[src/rtl/vdma_lsram_reader.sv]
// VDMA line-buffer read engine: burst-reads the LSRAM, absorbs its read latency
// and streams the words out through a credit-limited skid FIFO.
module vdma_lsram_reader #(
    parameter int RWIDTH     = 32,
    parameter int ADDR_WIDTH = 7,
    parameter int RD_LATENCY = 2,
    parameter int SKID_DEPTH = 4
) (
    input  logic                  CLOCK,
    input  logic                  RESET,
    input  logic                  START,
    input  logic [ADDR_WIDTH-1:0] START_ADDR,
    input  logic [ADDR_WIDTH:0]   LEN,
    output logic                  BUSY,
    output logic                  DONE,
    output logic                  RAM_REN,
    output logic [ADDR_WIDTH-1:0] RAM_RADDR,
    input  logic [RWIDTH-1:0]     RAM_RDATA,
    output logic [RWIDTH-1:0]     M_DATA,
    output logic                  M_VALID,
    input  logic                  M_READY,
    output logic                  M_LAST
);
    localparam int LW = ADDR_WIDTH + 1;
    localparam int CW = $clog2(SKID_DEPTH + 1);
    localparam int PW = (SKID_DEPTH > 1) ? $clog2(SKID_DEPTH) : 1;

    typedef enum logic [1:0] {IDLE, READ, DRAIN} state_t;

    state_t                state_q, state_d;
    logic                  busy_q, busy_d, done_q, done_d, ren_q, ren_d;
    logic [ADDR_WIDTH-1:0] raddr_q, raddr_d;
    logic [LW-1:0]         len_q, len_d, issued_q, issued_d;
    logic [CW-1:0]         inflight_q, inflight_d, cnt_q, cnt_d;
    logic [RD_LATENCY-1:0] pv_q, pv_d, pl_q, pl_d;
    logic [RWIDTH-1:0]     mem_q [SKID_DEPTH];
    logic [RWIDTH-1:0]     mem_d [SKID_DEPTH];
    logic [SKID_DEPTH-1:0] mlast_q, mlast_d;
    logic [PW-1:0]         wr_ptr_q, wr_ptr_d, rd_ptr_q, rd_ptr_d;
    logic [RWIDTH-1:0]     m_data_q, m_data_d;
    logic                  m_valid_q, m_valid_d, m_last_q, m_last_d;
    logic                  push, pop, last_issue;

    function automatic logic [PW-1:0] ptr_inc(input logic [PW-1:0] p);
        return (p == PW'(SKID_DEPTH - 1)) ? '0 : p + PW'(1);
    endfunction

    always_comb begin
        push       = pv_q[RD_LATENCY-1];
        pop        = m_valid_q && M_READY;
        last_issue = ren_q && (issued_q == len_q - LW'(1));

        state_d  = state_q;
        len_d    = len_q;
        done_d   = 1'b0;
        issued_d = issued_q + LW'(ren_q);
        raddr_d  = ren_q ? raddr_q + ADDR_WIDTH'(1) : raddr_q;

        case (state_q)
            IDLE: begin
                if (START) begin
                    if (LEN != '0) begin
                        state_d  = READ;
                        len_d    = LEN;
                        raddr_d  = START_ADDR;
                        issued_d = '0;
                    end else begin
                        done_d = 1'b1;
                    end
                end
            end
            READ:    if (last_issue) state_d = DRAIN;
            DRAIN: begin
                if (pop && m_last_q) begin
                    state_d = IDLE;
                    done_d  = 1'b1;
                end
            end
            default: state_d = IDLE;
        endcase

        pv_d[0] = ren_q;
        pl_d[0] = last_issue;
        for (int unsigned i = 1; i < RD_LATENCY; i++) begin
            pv_d[i] = pv_q[i-1];
            pl_d[i] = pl_q[i-1];
        end

        inflight_d = inflight_q + CW'(ren_q) - CW'(push);
        cnt_d      = cnt_q + CW'(push) - CW'(pop);
        wr_ptr_d   = push ? ptr_inc(wr_ptr_q) : wr_ptr_q;
        rd_ptr_d   = pop  ? ptr_inc(rd_ptr_q) : rd_ptr_q;

        mem_d   = mem_q;
        mlast_d = mlast_q;
        if (push) begin
            mem_d[wr_ptr_q]   = RAM_RDATA;
            mlast_d[wr_ptr_q] = pl_q[RD_LATENCY-1];
        end

        // Next head bypasses the array when the word being written becomes the head.
        m_valid_d = (cnt_d != '0);
        m_data_d  = m_data_q;
        m_last_d  = 1'b0;
        if (push && (wr_ptr_q == rd_ptr_d)) begin
            m_data_d = RAM_RDATA;
            m_last_d = pl_q[RD_LATENCY-1];
        end else if (cnt_d != '0) begin
            m_data_d = mem_q[rd_ptr_d];
            m_last_d = mlast_q[rd_ptr_d];
        end

        // Each issued read reserves a FIFO slot until it is popped.
        ren_d  = (state_d == READ) && (issued_d < len_d) &&
                 (({1'b0, inflight_d} + {1'b0, cnt_d}) < (CW+1)'(SKID_DEPTH));
        busy_d = (state_d != IDLE);
    end

    always_ff @(posedge CLOCK) begin
        if (RESET) begin
            state_q    <= IDLE;
            busy_q     <= 1'b0;
            done_q     <= 1'b0;
            ren_q      <= 1'b0;
            raddr_q    <= '0;
            len_q      <= '0;
            issued_q   <= '0;
            inflight_q <= '0;
            cnt_q      <= '0;
            pv_q       <= '0;
            pl_q       <= '0;
            mlast_q    <= '0;
            wr_ptr_q   <= '0;
            rd_ptr_q   <= '0;
            m_data_q   <= '0;
            m_valid_q  <= 1'b0;
            m_last_q   <= 1'b0;
        end else begin
            state_q    <= state_d;
            busy_q     <= busy_d;
            done_q     <= done_d;
            ren_q      <= ren_d;
            raddr_q    <= raddr_d;
            len_q      <= len_d;
            issued_q   <= issued_d;
            inflight_q <= inflight_d;
            cnt_q      <= cnt_d;
            pv_q       <= pv_d;
            pl_q       <= pl_d;
            mlast_q    <= mlast_d;
            wr_ptr_q   <= wr_ptr_d;
            rd_ptr_q   <= rd_ptr_d;
            m_data_q   <= m_data_d;
            m_valid_q  <= m_valid_d;
            m_last_q   <= m_last_d;
        end
    end

    always_ff @(posedge CLOCK) begin
        mem_q <= mem_d;
    end

    assign BUSY      = busy_q;
    assign DONE      = done_q;
    assign RAM_REN   = ren_q;
    assign RAM_RADDR = raddr_q;
    assign M_DATA    = m_data_q;
    assign M_VALID   = m_valid_q;
    assign M_LAST    = m_last_q;

endmodule

[config.mk]
export PLATFORM = asap7
export DESIGN_NAME = vdma_lsram_reader
export DESIGN_NICKNAME = d
export VERILOG_FILES = /design/src/rtl/vdma_lsram_reader.sv
export SDC_FILE = /design/constraint.sdc
export NUM_CORES = 1
export LEC_CHECK = 0
export BUFFER_PORTS_ARGS = -buffer_cell BUFx2_ASAP7_75t_R
export CAP_MARGIN = 20
export CORE_UTILIZATION = 50
export CORNER = BC
export CTS_BUF_LIST = BUFx8_ASAP7_75t_R
export CTS_CLUSTER_SIZE = 20
export DETAILED_ROUTE_END_ITERATION = 8
export GPL_TIMING_DRIVEN = 1
export HOLD_SLACK_MARGIN = 10.0
export PLACE_DENSITY_LB_ADDON = 0.2
export SLEW_MARGIN = 20
export SYNTH_ARGS = -nofsm -noshare
export SYNTH_HDL_FRONTEND = slang
export SYNTH_SLANG_ARGS = --single-unit
[constraint.sdc]
# times in ps, capacitances in fF
create_clock -name CLOCK -period 294 [get_ports CLOCK]
set_clock_uncertainty 5 [all_clocks]
set_input_delay 44.1 -clock CLOCK [delete_from_list [all_inputs] [get_ports CLOCK]]
set_output_delay 44.1 -clock CLOCK [all_outputs]
set_load 1 [all_outputs]
# Word-level counts from Yosys, hierarchy flattened
# Index checks and enable logic that the tools add are counted.
totals:
  register_bits: 208
  output_inout_bits: 44
  in_bits: 51
  elab_cells: 98
classes:
  add_sub_neg: 10
  n_reduce_logical: 13
  magnitude_cmp: 8
  mux: 37
  eq_ne: 7
  bitwise_logic: 2
op_table:
  columns: ["operator", "n"]
  rows:
  - ["32-bit 2-to-1 mux", 5]
  - ["128-bit bitwise mux", 1]
  - ["32-bit binary-select mux with 2-bit select", 1]
  - ["32-bit demux with 2-bit select", 1]
  - ["8-bit 2-to-1 mux", 6]
  - ["7-bit 2-to-1 mux", 4]
  - ["2-bit 2-to-1 mux", 7]
  - ["8-bit by 1-bit adder with 8-bit output", 1]
  - ["8-bit equality test", 1]
  - ["1-bit logical AND", 8]
  - ["8-bit less-than comparator", 1]
  - ["8-bit nonzero test", 1]
  - ["8-bit by 1-bit subtractor with 8-bit output (second input constant)", 1]
  - ["7-bit by 1-bit adder with 7-bit output (second input constant)", 1]
  - ["1-bit 2-to-1 mux", 7]
  - ["3-bit by 1-bit adder with 3-bit output", 2]
  - ["2-bit equality test (second input constant)", 3]
  - ["3-bit greater-or-equal comparator (second input constant)", 2]
  - ["2-bit by 3-bit less-than comparator with 1-bit output (second input constant)", 2]
  - ["2-bit NOT with 3-bit output", 2]
  - ["2-bit one-hot mux with 3 select lines", 1]
  - ["3-bit by 1-bit subtractor with 3-bit output", 2]
  - ["2-bit by 1-bit adder with 2-bit output (second input constant)", 2]
  - ["3-bit by 3-bit adder with 4-bit output", 1]
  - ["12 further kinds", 14]

# Logic depth before layout (Yosys ltp)
# Gate-level depths: netlist (run 1).
depth:
  ltp_word: 9
  ltp_mapped: 13
  mapped_depth_nobuf: 10

# Worst setup path after synthesis (run 1)
# Ideal clock, no wire load.
synth_timing:
  kind: "reg2reg"
  from: "reg m_valid_q (netlist: M_VALID)"
  to: "reg m_data_q[15] (netlist: M_DATA[15])"
  required_ps: 282.1
  arrival_time_ps: 275.2
  setup_ps: 6.9
  path_stages_with_launch: 13
  path_buffers: 2
  setup_slack_ps: 6.9
  period_less_slack_ps: 287.1
  path_cell_list: "DFFHQNx1 -> INVx3 -> AND4x1 -> NOR2x1 -> FAx1 -> XNOR2x2 -> XNOR2x2 -> AND3x1 -> BUFx4f -> BUFx6f -> NAND2x1 -> OA211x2 -> OA21x2"
synth_via:
  elab_chain_len: 8
  word_cells_on_any_way: 13
  classes_between: "add/sub (1); eq/ne (1); mux (6); bitwise (1); reduce/logical (4)"
synth_rtl:
  columns: ["item", "line_no", "source"]
  rows:
  - ["start: declaration", "41", "logic m_valid_q, m_valid_d, m_last_q, m_last_d;"]
  - ["start signal: assignment", "154", "m_valid_q <= m_valid_d;"]
  - ["1-bit logical AND *", "50", "pop = m_valid_q && M_READY;"]
  - ["2-bit 2-to-1 mux", "92", "rd_ptr_d = pop ? ptr_inc(rd_ptr_q) : rd_ptr_q;"]
  - ["2-bit NOT with 3-bit output (not written as such)", "109", "m_data_d = mem_q[rd_ptr_d];"]
  - ["32-bit binary-select mux with 2-bit select", "109", null]
  - ["32-bit 2-to-1 mux (not written as such) (2 in series)", "109", null]
  - ["32-bit 2-to-1 mux", "108", "end else if (cnt_d != '0) begin"]
  - ["32-bit 2-to-1 mux", "105", "if (push && (wr_ptr_q == rd_ptr_d)) begin"]
  - ["end signal: assignment", "153", "m_data_q <= m_data_d;"]
  - ["end: declaration", "40", "logic [RWIDTH-1:0] m_data_q, m_data_d;"]
# Every way passes the cells marked *; elsewhere a longest branch is shown, timed or not. The select of a mux whose other input is x is not followed.
# A chain may end at the register's enable or synchronous reset.

# Worst setup path in the final report (run 1)
layout_timing:
  from: "reg m_valid_q (netlist: M_VALID)"
  to: "reg m_data_q[22] (netlist: M_DATA[22])"
# Same word-level chain as after synthesis.

==> results.md, run 1 <==
* Rel. slew slack at 70.7%
* Largest net degree at the start of global routing at between 60 and 70
* Final Hold Viols at 0
* Crit path kind: register to register
* Die height at around 19 um
* Share of layout cells above drive strength 1 at 35.8%
* Power Density at roughly 26000 mW/mm^2
* Hold crit path type: input pin to register
* Worst VDD drop at 7.72 mV
* Worst Tran Pin Value at 93.7 ps
* Async S/R FF share, synth at 0%
* Arr. time, crit path at between 300 and 400 ps
* Port bufs at 94
* Clk sinks at roughly 210
* Unrepaired setup endpoints after global routing: false
* Final worst path period need at ~290 ps
* Post-placement worst setup slack at -4.17 ps
* First-pass GRT wire length at 4.67 mm
* Total Nets Final at roughly 1.3k
* Seq/Total Area, Yosys at roughly 41%
* DR DRC count at 0
* Grt ovf at 0
* Number of synthesized register bits at roughly 210
* Most common cell after layout, fill and taps aside: DFFHQNx1
* Via/cell ratio at about 7.2
* Core area at approximately 290 sq um
* Max-slew violation count at 0
* DRT iter0 DRCs at roughly 210
* Run status: complete, no violations
* TritonRoute pass-1 iters at 4
* IO Pins at 95
* Post-Syn Area per Cell at 0.130 sq um
* Most frequent cells in the layout: DFFHQNx1 (207), BUFx2 (174), AO21x1 (171)
* Detail Route Antenna Nets at 0
* Synth Cell Area at 147 sq um
* Post-DP HPWL at about 1.8 mm
* Worst endpoint required time at approximately 340 ps
* Area growth, synth to finish at 13.8%
* Die area at approximately 370 sq um
* Crit-path slowest cell: DFFHQNx2
* # rows at 63
* TritonCTS Buffers at 25
* Netlist cell types at 37
* Fmax at between 3000 and 4000 MHz
* Setup violators final at 0
* WL M2 at 1.24 mm
* Post-CTS Setup Inserts at 0
* H-tree levels at 1
* Max-Cap Viols at 0
* CP max FO at 23
* Drt wl/cell at 2.04 um
* Root buffer cell: BUFx8
* Main flop type after synthesis: DFFHQNx1
* Die X at 19.1 um
* Total Routing Usage GR at about a tenth
* Syn_nets at roughly 1.2k
* Routed WL at between 2 and 3 mm
* Gpl congestion at 0.550
* Max incr delay on CP at between 40 and 50 ps
* Antenna Cells at 0
* M3 wire length at around 1.3 mm
* Final instance area at ~170 sq um
* Cell mode on critical path: XNOR2x2
* Cells after Synth at roughly 1.1k
* Startpoint Class: register
* Leakage at 106 nW
* Worst Path Buf+Inv at 2
* Period utilization at 97.0%
* Pwr Total at ~4.4 mW
* Initial Util at 50.5%
* Maximum root-to-sink buffer count at 3
* Yosys warning count at 1
* Skew-Pair Late Insertion Delay at 61 ps
* Cell chain of the critical path: INVx3 > AND4x1 > NOR2x1 > FAx1 > XNOR2x2 > XNOR2x2 > AND3x4 > BUFx6f > NAND2x1 > OA211x2 > OA21x2
* Worst-path clk slew at roughly 12 ps
* Via count at slightly above 10k
* CP Capture Type: register
* M4 routed WL at between 200 and 300 um
* Final WS setup at 8.76 ps
* Vias in the first global route at about 9.5k
* CTS tree: built
* Post-Place Cell Area at 155 sq um
* CP delay by family, top: simple AND/OR/NAND/NOR gates
[metal layers]
metal / GRT usage (%) / part of all wire (%) / vias up
M7: 0 / 0 / -
M6: 0 / 0 / 0
M5: 1.91 / 2.5 / 2
M4: 2.06 / 8.7 / 81
M3: 18.3 / 46 / 494
M2: 24.5 / 43 / 5479
M1: - / - / 4106
[registers in the layout (all words and copies together), names as in the netlist, 2 cells and up]
name,flops
pl_q,2
issued_q,8
rd_ptr_q,2
state_q,2
mem_q,128
pv_q,2
M_DATA,32
wr_ptr_q,2
cnt_q,3
inflight_q,3
len_q,8
mlast_q,4
RAM_RADDR,7
[per-stage QoR]
step | utilization [%] | hold WS (ps) | instances | setup TNS [ps]
finish | 57.5 | 12.5 | 1417 | 0
global route | 57.5 | 10.8 | 1417 | 0
CTS | 57.5 | 10.1 | 1417 | 0
detailed placement | 53.4 | 28.4 | 1297 | -78.6
global placement | 53.4 | 28.8 | 1297 | -13.3
floorplan | - | 27.8 | 1124 | 0
[layout make-up]
class | count | area (sq um)
fillers | 1557 | 123
multi-input cells | 756 | 76.4
flip-flops and latches | 208 | 60.7
repair buffers | 211 | 16.9
clock buffers | 31 | 5.42
well taps | 126 | 3.67
inverters | 76 | 3.38
clock inverters | 9 | 0.437
[worst reg2reg max path, stage by stage (launching register included)]
cell and delay, ps:
DFFHQNx2 49, INVx3 9, AND4x1 28, NOR2x1 14, FAx1 19, XNOR2x2 28
XNOR2x2 22, AND3x4 27, BUFx6f 22, NAND2x1 15, OA211x2 26, OA21x2 17
[what timing repair did]
action	4_1_cts	5_1_grt
endpoints found under the setup margin	0	18
hold endpoints to repair	153	0
resized for setup	0	2
hold buffers	80	0
[cell usage after synthesis, types with 2 or more instances]
library cell  number  area share [%]
DFFHQNx1         208              41
AO21x1           171              10
NOR2x1           150             8.9
BUFx2             74             3.7
INVx1             74             2.2
OA21x2            74             5.2
AND2x2            59             3.5
OR3x1             53             3.2
NAND2x1           46             2.7
OA211x2           41             3.3
OAI21x1           39             3.1
AOI211x1          33             3.9
AND3x1            20             1.2
XNOR2x2           19             2.1
OR4x1              8            0.56
AO22x1             7            0.63
BUFx3              7            0.42
XOR2x2             7            0.77
AND4x1             5            0.35
AOI21x1            3            0.24
NOR3x1             3            0.33
OA22x2             3            0.30
BUFx6f             2            0.20
FAx1               2            0.28
INVx3              2           0.099
OR2x2              2            0.12
OR5x1              2            0.16
[logic make-up after synthesis]
family	synth area share (%)
AOI/OAI and AO/OA	27.3
DFF	41.4
and+or+nand+nor	21.3
xor gates and xnor gates	2.96
buffers and inverters	6.68
adders and majority gates	0.368
[worst paths after layout]
kind	cells after the start	endpoint	slack (ps)	from
worst max-delay path	11	M_DATA[22]$_SDFFE_PP0P_	9	M_VALID$_SDFF_PP0_
worst max register to register	11	M_DATA[22]$_SDFFE_PP0P_	9	M_VALID$_SDFF_PP0_
worst min register to register	1	pv_q[1]$_SDFF_PP0_	29	pv_q[0]$_SDFF_PP0_
worst min-delay path	3	len_q[3]$_SDFF_PP0_	12	LEN[3]
[report_power, final]
part	total, mW	internal (mW)	leakage, nW	switching, mW
combinational	1.90	1.09	67.2	0.809
clock	0.861	0.481	4.91	0.379
sequential	1.62	1.45	33.8	0.163
total	4.37	3.02	106	1.35
Power figures use the tool's default switching activity.
==> inputs of run 2 (changes only) <==
--- a/config.mk
+++ b/config.mk
@@ -5,6 +5,7 @@
 export SDC_FILE = /design/constraint.sdc
 export NUM_CORES = 1
 export LEC_CHECK = 0
+export ABC_AREA = 1
 export BUFFER_PORTS_ARGS = -buffer_cell BUFx2_ASAP7_75t_R
 export CAP_MARGIN = 20
 export CORE_UTILIZATION = 50
==> run 2 against run 1 <==
  * Cell count rose by 10%
  * Non-clock buffer count fell by 2
  * Global-route usage fell by 0.34 points
==> results.md, run 2 <==
* Share of the synthesized area in the top cell type at 39.6% (was 41.4%)
* Root buffer cell: BUFx8 (unchanged)
* Drt wl/cell at 1.85 um (was 2.04 um)
* Post-layout util at 57.7% (was 57.5%)
* Final Non-Filler Cells at 1564 (was 1417)
* Die X at 19.5 um (was 19.1 um)
* Rel. slew slack at 55.5% (was 70.7%)
* Share of layout cells above drive strength 1 at 30.5% (was 35.8%)
* Unrepaired setup endpoints after global routing: false (unchanged)
* IO Pins at 95 (unchanged)
* Port bufs at 94 (unchanged)
* Async S/R FF share, synth at 0% (unchanged)
* Leakage at 109 nW (was 106 nW)
* Post-CTS Setup Inserts at 0 (unchanged)
* Syn_nets at 1309 (was 1177)
* Period utilization at 96.7% (was 97.0%)
* Via/cell ratio at 6.65 (was 7.17)
* Worst endpoint required time at 336 ps (was 345 ps)
* Main area contributors after synthesis: DFFHQNx1 (40%), NAND2x1 (9.7%), AO21x1 (8.1%) (was DFFHQNx1 (41%), AO21x1 (10%), NOR2x1 (8.9%))
* Core area at 301 sq um (was 290 sq um)
* Skew-Pair Late Insertion Delay at 62 ps (was 61 ps)
* Worst-path clk slew at 12 ps (about the same)
* Final WS setup at 9.84 ps (was 8.76 ps)
* Area growth, synth to finish at 13.5% (was 13.8%)
* Maximum root-to-sink buffer count at 3 (unchanged)
* Fill count at 1695 (was 1557)
* Routed WL at 2.89 mm (about the same)
* Post-synth top cells: DFFHQNx1 (208), INVx1 (172), NAND2x1 (169) (was DFFHQNx1 (208), AO21x1 (171), NOR2x1 (150))
* Die height at 19.5 um (was 19.1 um)
* Detail Route Antenna Nets at 0 (unchanged)
* Startpoint Class: register (unchanged)
* Post-Syn Area per Cell at 0.122 sq um (was 0.130 sq um)
* Initial Util at 50.8% (was 50.5%)
* Total Nets Final at 1471 (was 1331)
* CP Capture Type: register (unchanged)
* Die area at 380 sq um (was 366 sq um)
* Antenna Cells at 0 (unchanged)
* Simple-Gate Fraction of Synth Area at 23.9% (was 21.3%)
* Most common cell in the netlist: DFFHQNx1 (unchanged)
* Seq/Total Area, Yosys at 39.6% (was 41.4%)
* Max reg flops at 128 (unchanged)
* Leading area contributor after synthesis: DFFHQNx1 (unchanged)
* Via count at 10.4k (was 10.2k)
* Total Routing Usage GR at 9.26% (was 9.60%)
* Crit path kind: register to register (unchanged)
* Most frequent cells in the layout: DFFHQNx1 (208), INVx1 (181), BUFx2 (173) (was DFFHQNx1 (207), BUFx2 (174), AO21x1 (171))
* Adder-Cell Fraction of Synth Area at 0.352% (was 0.368%)
* DR DRC count at 0 (unchanged)
* Hold crit path type: input pin to register (unchanged)
* Largest family of logic cells by synthesized area: compound AO/OA/AOI/OAI gates (unchanged)
* CP max FO at 15 (was 23)
* Run status: complete, no violations (unchanged)
* Worst VDD drop at 7.81 mV (was 7.72 mV)
* Main flop type after synthesis: DFFHQNx1 (unchanged)
* Most common cell after layout, fill and taps aside: DFFHQNx1 (unchanged)
* First-pass GRT wire length at 4.71 mm (was 4.67 mm)
* Vias in the first global route at 9802 (was 9482)
* Setup violators final at 0 (unchanged)
* FF/Latch Area at 60.7 sq um (about the same)
* Compound-Gate Fraction of Synth Area at 24.3% (was 27.3%)
* Largest net degree at the start of global routing at 57 (was 68)
* Worst Tran Pin Value at 143 ps (was 93.7 ps)
* Fin Setup TNS at 0 ps (unchanged)
* TritonCTS Buffers at 25 (unchanged)
* Fmax at 3520 MHz (was 3510 MHz)
* Max-slew violation count at 0 (unchanged)
* Yosys warning count at 1 (unchanged)
* Power Density at 25200 mW/mm^2 (was 26200 mW/mm^2)
* Netlist cell types at 30 (was 37)
* TritonRoute pass-1 iters at 4 (unchanged)
* Synth Cell Area at 153 sq um (was 147 sq um)
* Clk sinks at 208 (unchanged)
* Cells after Synth at 1256 (was 1124)
* Arr. time, crit path at 326 ps (was 336 ps)
* Area of the multi-input gates at 79.1 sq um (was 76.4 sq um)
* Number of synthesized register bits at 208 (unchanged)
* DRT iter0 DRCs at 185 (was 208)
* Most flops, register: mem_q (unchanged)
* Post-placement worst setup slack at 5.83 ps (was -4.17 ps)
* Fraction of synthesized cell area in xor and xnor cells at 3.05% (was 2.96%)
* Max-Cap Viols at 0 (unchanged)
* H-tree levels at 1 (unchanged)
* Final worst path period need at 284 ps (was 285 ps)
* CTS tree: built (unchanged)
* # rows at 64 (was 63)
* Gpl congestion at 0.529 (was 0.550)
* Final Hold Viols at 0 (unchanged)
* Grt ovf at 0 (unchanged)
* Dpl cells at 1440 (was 1297)
* Post-DP HPWL at 1.88 mm (was 1.78 mm)
[run 2: cell types whose count changed after synthesis, sizes merged, moves of 16 or more]
| cell | before | now |
|---|---|---|
| AOI21 | 3 | 87 |
| XOR2 | 7 | 23 |
| INV | 76 | 174 |
| OA211 | 41 | 4 |
| AO21 | 171 | 141 |
| NOR2 | 150 | 125 |
| OA21 | 74 | 97 |
| OAI21 | 39 | 21 |
| AOI211 | 33 | 1 |
| NAND2 | 46 | 170 |
| OR3 | 53 | 1 |
[run 2: final timing paths]
check	start	to	slack [ps]	depth (start not counted)
setup / recovery	pv_q[1]$_SDFF_PP0_	M_DATA[31]$_SDFFE_PP0P_	10	14
hold / removal	RAM_RDATA[5]	mem_q[101]$_DFFE_PP_	14	4
setup reg to reg	pv_q[1]$_SDFF_PP0_	M_DATA[31]$_SDFFE_PP0P_	10	14
hold reg to reg	pl_q[0]$_SDFF_PP0_	pl_q[1]$_SDFF_PP0_	26	1
[run 2: area by class of cell]
type	instances	share of cell area [%]
clock buffer	33	3.32
timing repair buffer	209	9.34
tap	128	2.15
sequential	208	34.9
clock inverter	12	0.361
inverter	174	4.40
multi-input combinational	800	45.5
[run 2: layer usage]
metal | part of all wire, % | wire length (um) | global-route usage (%)
M2 | 40 | 1160 | 21.4
M3 | 49 | 1430 | 19.6
M4 | 7.3 | 211 | 1.89
M5 | 2.9 | 85 | 1.87
M6 | 0 | 0 | 0
M7 | 0 | 0 | 0
[run 2: through the flow]
stage	instance area, sq um	total power [mW]	hold slack (ps)
finish	174	4.38	14.4
global route	174	4.52	11.5
CTS	174	4.40	11.3
detailed placement	162	3.48	28.6
global placement	162	3.47	28.0
floorplan	153	3.22	27.8
[run 2: critical path, cell delays in order (launching register included)]
cell and delay, ps:
DFFHQNx1 49, INVx2 12, OAI21x1 10, AOI21x1 12, INVx1 11, FAx1 22
INVx1 11, NOR2x1 13, NOR2x1 12, OR3x1 25, BUFx3 17, NOR2x2 11
BUFx6f 18, AOI21x1 13, AOI21x1 10
[run 2: cells by family after synthesis]
group           after synthesis
simple gates                402
flops                       208
fa+ha+maj                     3
compound gates              366
xor+xnor                     29
buf+inv                     248
[run 2: what timing repair did]
item | CTS | global route
setup endpoints to repair | 0 | 0
hold endpoints to repair | 162 | 0
resized for setup | 0 | 0
hold buffers | 79 | 0
[run 2: power by group]
part	switching (mW)	internal [mW]	total, mW	leakage [nW]
clock network	0.392	0.516	0.908	5.33
logic	1.05	0.887	1.93	70.3
registers	0.0869	1.45	1.54	33.6
total	1.53	2.85	4.38	109
==> inputs of run 3 (changes only) <==
--- a/config.mk
+++ b/config.mk
@@ -6,7 +6,7 @@
 export NUM_CORES = 1
 export LEC_CHECK = 0
 export ABC_AREA = 1
-export BUFFER_PORTS_ARGS = -buffer_cell BUFx2_ASAP7_75t_R
+export BUFFER_PORTS_ARGS = -buffer_cell BUFx4_ASAP7_75t_R
 export CAP_MARGIN = 20
 export CORE_UTILIZATION = 50
 export CORNER = BC
==> run 3 against run 2 <==
  * Non-clock buffer count fell by 9
  * Via count decreased by 0.53%
  * Cell area is 1.6% higher
  * Global-route usage about the same
  * Die area stayed put
  * Sequential power about the same
  * Hold slack got worse by 2.6 ps
  * Critical path type unchanged
  * Utilization rose by 0.92 points
  * The run now ends with setup timing unresolved
  * Power is 2.1% higher
  * Flip-flop and latch count unchanged
  * First-iteration DRC count down 4.9%
  * Maximum frequency fell by 3.5%
==> results.md, run 3 (synthesis results as in run 2) <==
* Most common cell after layout, fill and taps aside: DFFHQNx1 (unchanged)
* Violations in the final reports: setup timing
* Skew-Pair Late Insertion Delay at 62 ps (about the same)
* Worst endpoint required time at 345 ps (was 336 ps)
* Worst-path clk slew at 12 ps (about the same)
* Maximum root-to-sink buffer count at 3 (unchanged)
* Unrepaired setup endpoints after global routing: false (unchanged)
* TritonCTS Buffers at 26 (was 25)
* Rel. slew slack at 33.4% (was 55.5%)
* Most flops, register: mem_q (unchanged)
* CP Capture Type: register (unchanged)
* Crit path kind: register to register (unchanged)
* M4 routed WL at 181 um (was 211 um)
* Worst Tran Pin Value at 213 ps (was 143 ps)
* Fmax at 3400 MHz (was 3520 MHz)
* Largest net degree at the start of global routing at 82 (was 57)
* Fill count at 1655 (was 1695)
* Max-slew violation count at 0 (unchanged)
* Run status: finished, violations left (was complete, no violations)
* Leakage at 113 nW (was 109 nW)
* Most frequent cells in the layout: DFFHQNx1 (207), INVx1 (178), NAND2x1 (166) (was DFFHQNx1 (208), INVx1 (181), BUFx2 (173))
* Total Nets Final at 1463 (was 1471)
* Post-layout util at 58.6% (was 57.7%)
* Max-Cap Viols at 0 (unchanged)
* IO Pins at 95 (unchanged)
* Fin Setup TNS at -0.540 ps (was 0 ps)
* Grt ovf at 0 (unchanged)
* Root buffer cell: BUFx8 (unchanged)
* CTS tree: built (unchanged)
* Die height at 19.5 um (unchanged)
* Startpoint Class: register (unchanged)
* Antenna Cells at 0 (unchanged)
* Hold crit path type: input pin to register (unchanged)
* H-tree levels at 1 (unchanged)
* DRT iter0 DRCs at 176 (was 185)
* Post-CTS Setup Inserts at 0 (unchanged)
* Power Density at 25300 mW/mm^2 (was 25200 mW/mm^2)
* Share of layout cells above drive strength 1 at 30.6% (was 30.5%)
* Max reg flops at 128 (unchanged)
* CP max FO at 81 (was 15)
* Final worst path period need at 295 ps (was 284 ps)
* Vias in the first global route at 10.1k (was 9802)
* Via count at 10.3k (was 10.4k)
* M3 wire length at 1.45 mm (was 1.43 mm)
* Final Hold Viols at 0 (unchanged)
* Die area at 380 sq um (unchanged)
* # rows at 64 (unchanged)
* Final WS setup at -0.540 ps (was 9.84 ps)
* DR DRC count at 0 (unchanged)
* Period utilization at 100% (was 96.7%)
* Via/cell ratio at 6.64 (was 6.65)
* Area growth, synth to finish at 15.3% (was 13.5%)
* Worst VDD drop at 9.25 mV (was 7.81 mV)
* Setup violators final at 1 (was 0)
* Initial Util at 50.8% (unchanged)
* TritonRoute pass-1 iters at 2 (was 4)
* Total Routing Usage GR at 9.31% (was 9.26%)
* WL M2 at 1.20 mm (was 1.16 mm)
* Clk sinks at 208 (unchanged)
* First-pass GRT wire length at 4.73 mm (was 4.71 mm)
* Routed WL at 2.91 mm (was 2.89 mm)
* Post-DP HPWL at 1.93 mm (was 1.88 mm)
* Highest metal used: M5 (unchanged)
* Die X at 19.5 um (unchanged)
* Drt wl/cell at 1.86 um (was 1.85 um)
* Port bufs at 94 (unchanged)
* Detail Route Antenna Nets at 0 (unchanged)
* Arr. time, crit path at 346 ps (was 326 ps)
* Core area at 301 sq um (unchanged)
* Gpl congestion at 0.531 (was 0.529)
run 3: cell count changes in the layout (fill, tap and decap cells not counted), moves of 2 or more:
cell    previous run  this run
BUFx6f             8        12
INVx4              0         2
BUFx3             28        25
BUFx2            173        68
INVx2              2         7
BUFx4              0        94
INVx1            181       178
run 3: where the power goes:
group / total (mW) / leakage (nW) / internal, mW / switching (mW)
sequential: 1.54 / 33.6 / 1.45 / 0.0867
combinational: 1.99 / 73.6 / 0.947 / 1.05
clock: 0.937 / 5.60 / 0.533 / 0.404
total: 4.47 / 113 / 2.93 / 1.54
run 3: metrics by stage:
stage	cell area (sq um)	total power [mW]	hold WS, ps	worst slack [ps]	instances
2_1_floorplan	153	3.22	27.8	17.0	1256
3_3_place_gp	165	3.52	28.1	2.58	1442
3_5_place_dp	165	3.54	28.3	4.82	1442
4_1_cts	176	4.48	10.0	12.0	1555
5_1_grt	177	4.61	10.0	0.982	1558
6_report	177	4.47	11.9	-0.540	1558
run 3: final timing paths:
kind	startpoint	slack (ps)	end	cells after the start
worst max-delay path	M_VALID$_SDFF_PP0_	-0.5	M_DATA[28]$_SDFFE_PP0P_	8
worst min-delay path	RAM_RDATA[14]	12	mem_q[78]$_DFFE_PP_	3
worst max register to register	M_VALID$_SDFF_PP0_	-0.5	M_DATA[28]$_SDFFE_PP0P_	8
worst min register to register	pl_q[0]$_SDFF_PP0_	28	pl_q[1]$_SDFF_PP0_	1
run 3: layout make-up:
class	instances	area, sq um	share of cell area (%)
Multi-Input combinational cell	800	79.2	44.8
Clock inverter	14	0.787	0.446
Tap cell	128	3.73	2.11
Timing Repair Buffer	200	18.6	10.5
Inverter	174	7.65	4.33
Clock buffer	34	5.95	3.37
Sequential cell	208	60.7	34.4
run 3: routing by layer:
layer	track usage, %	up-vias
M7	0	-
M6	0	0
M5	1.73	0
M4	1.79	77
M3	20.1	376
M2	21.3	5602
M1	-	4294
run 3: critical path, cell delays in order (launching register included):
cell and delay (ps):
DFFHQNx1 42, BUFx3 20, NOR2x2 16, XOR2x2 29, BUFx6f 21, OA21x2 44
AO32x1 26, NAND2x1 11, AOI21x1 9
run 3: what timing repair did:
action,in CTS,in global routing
setup endpoints to repair,0,12
gates resized for setup,0,2
hold endpoints to repair,131,5
hold buffers,65,3
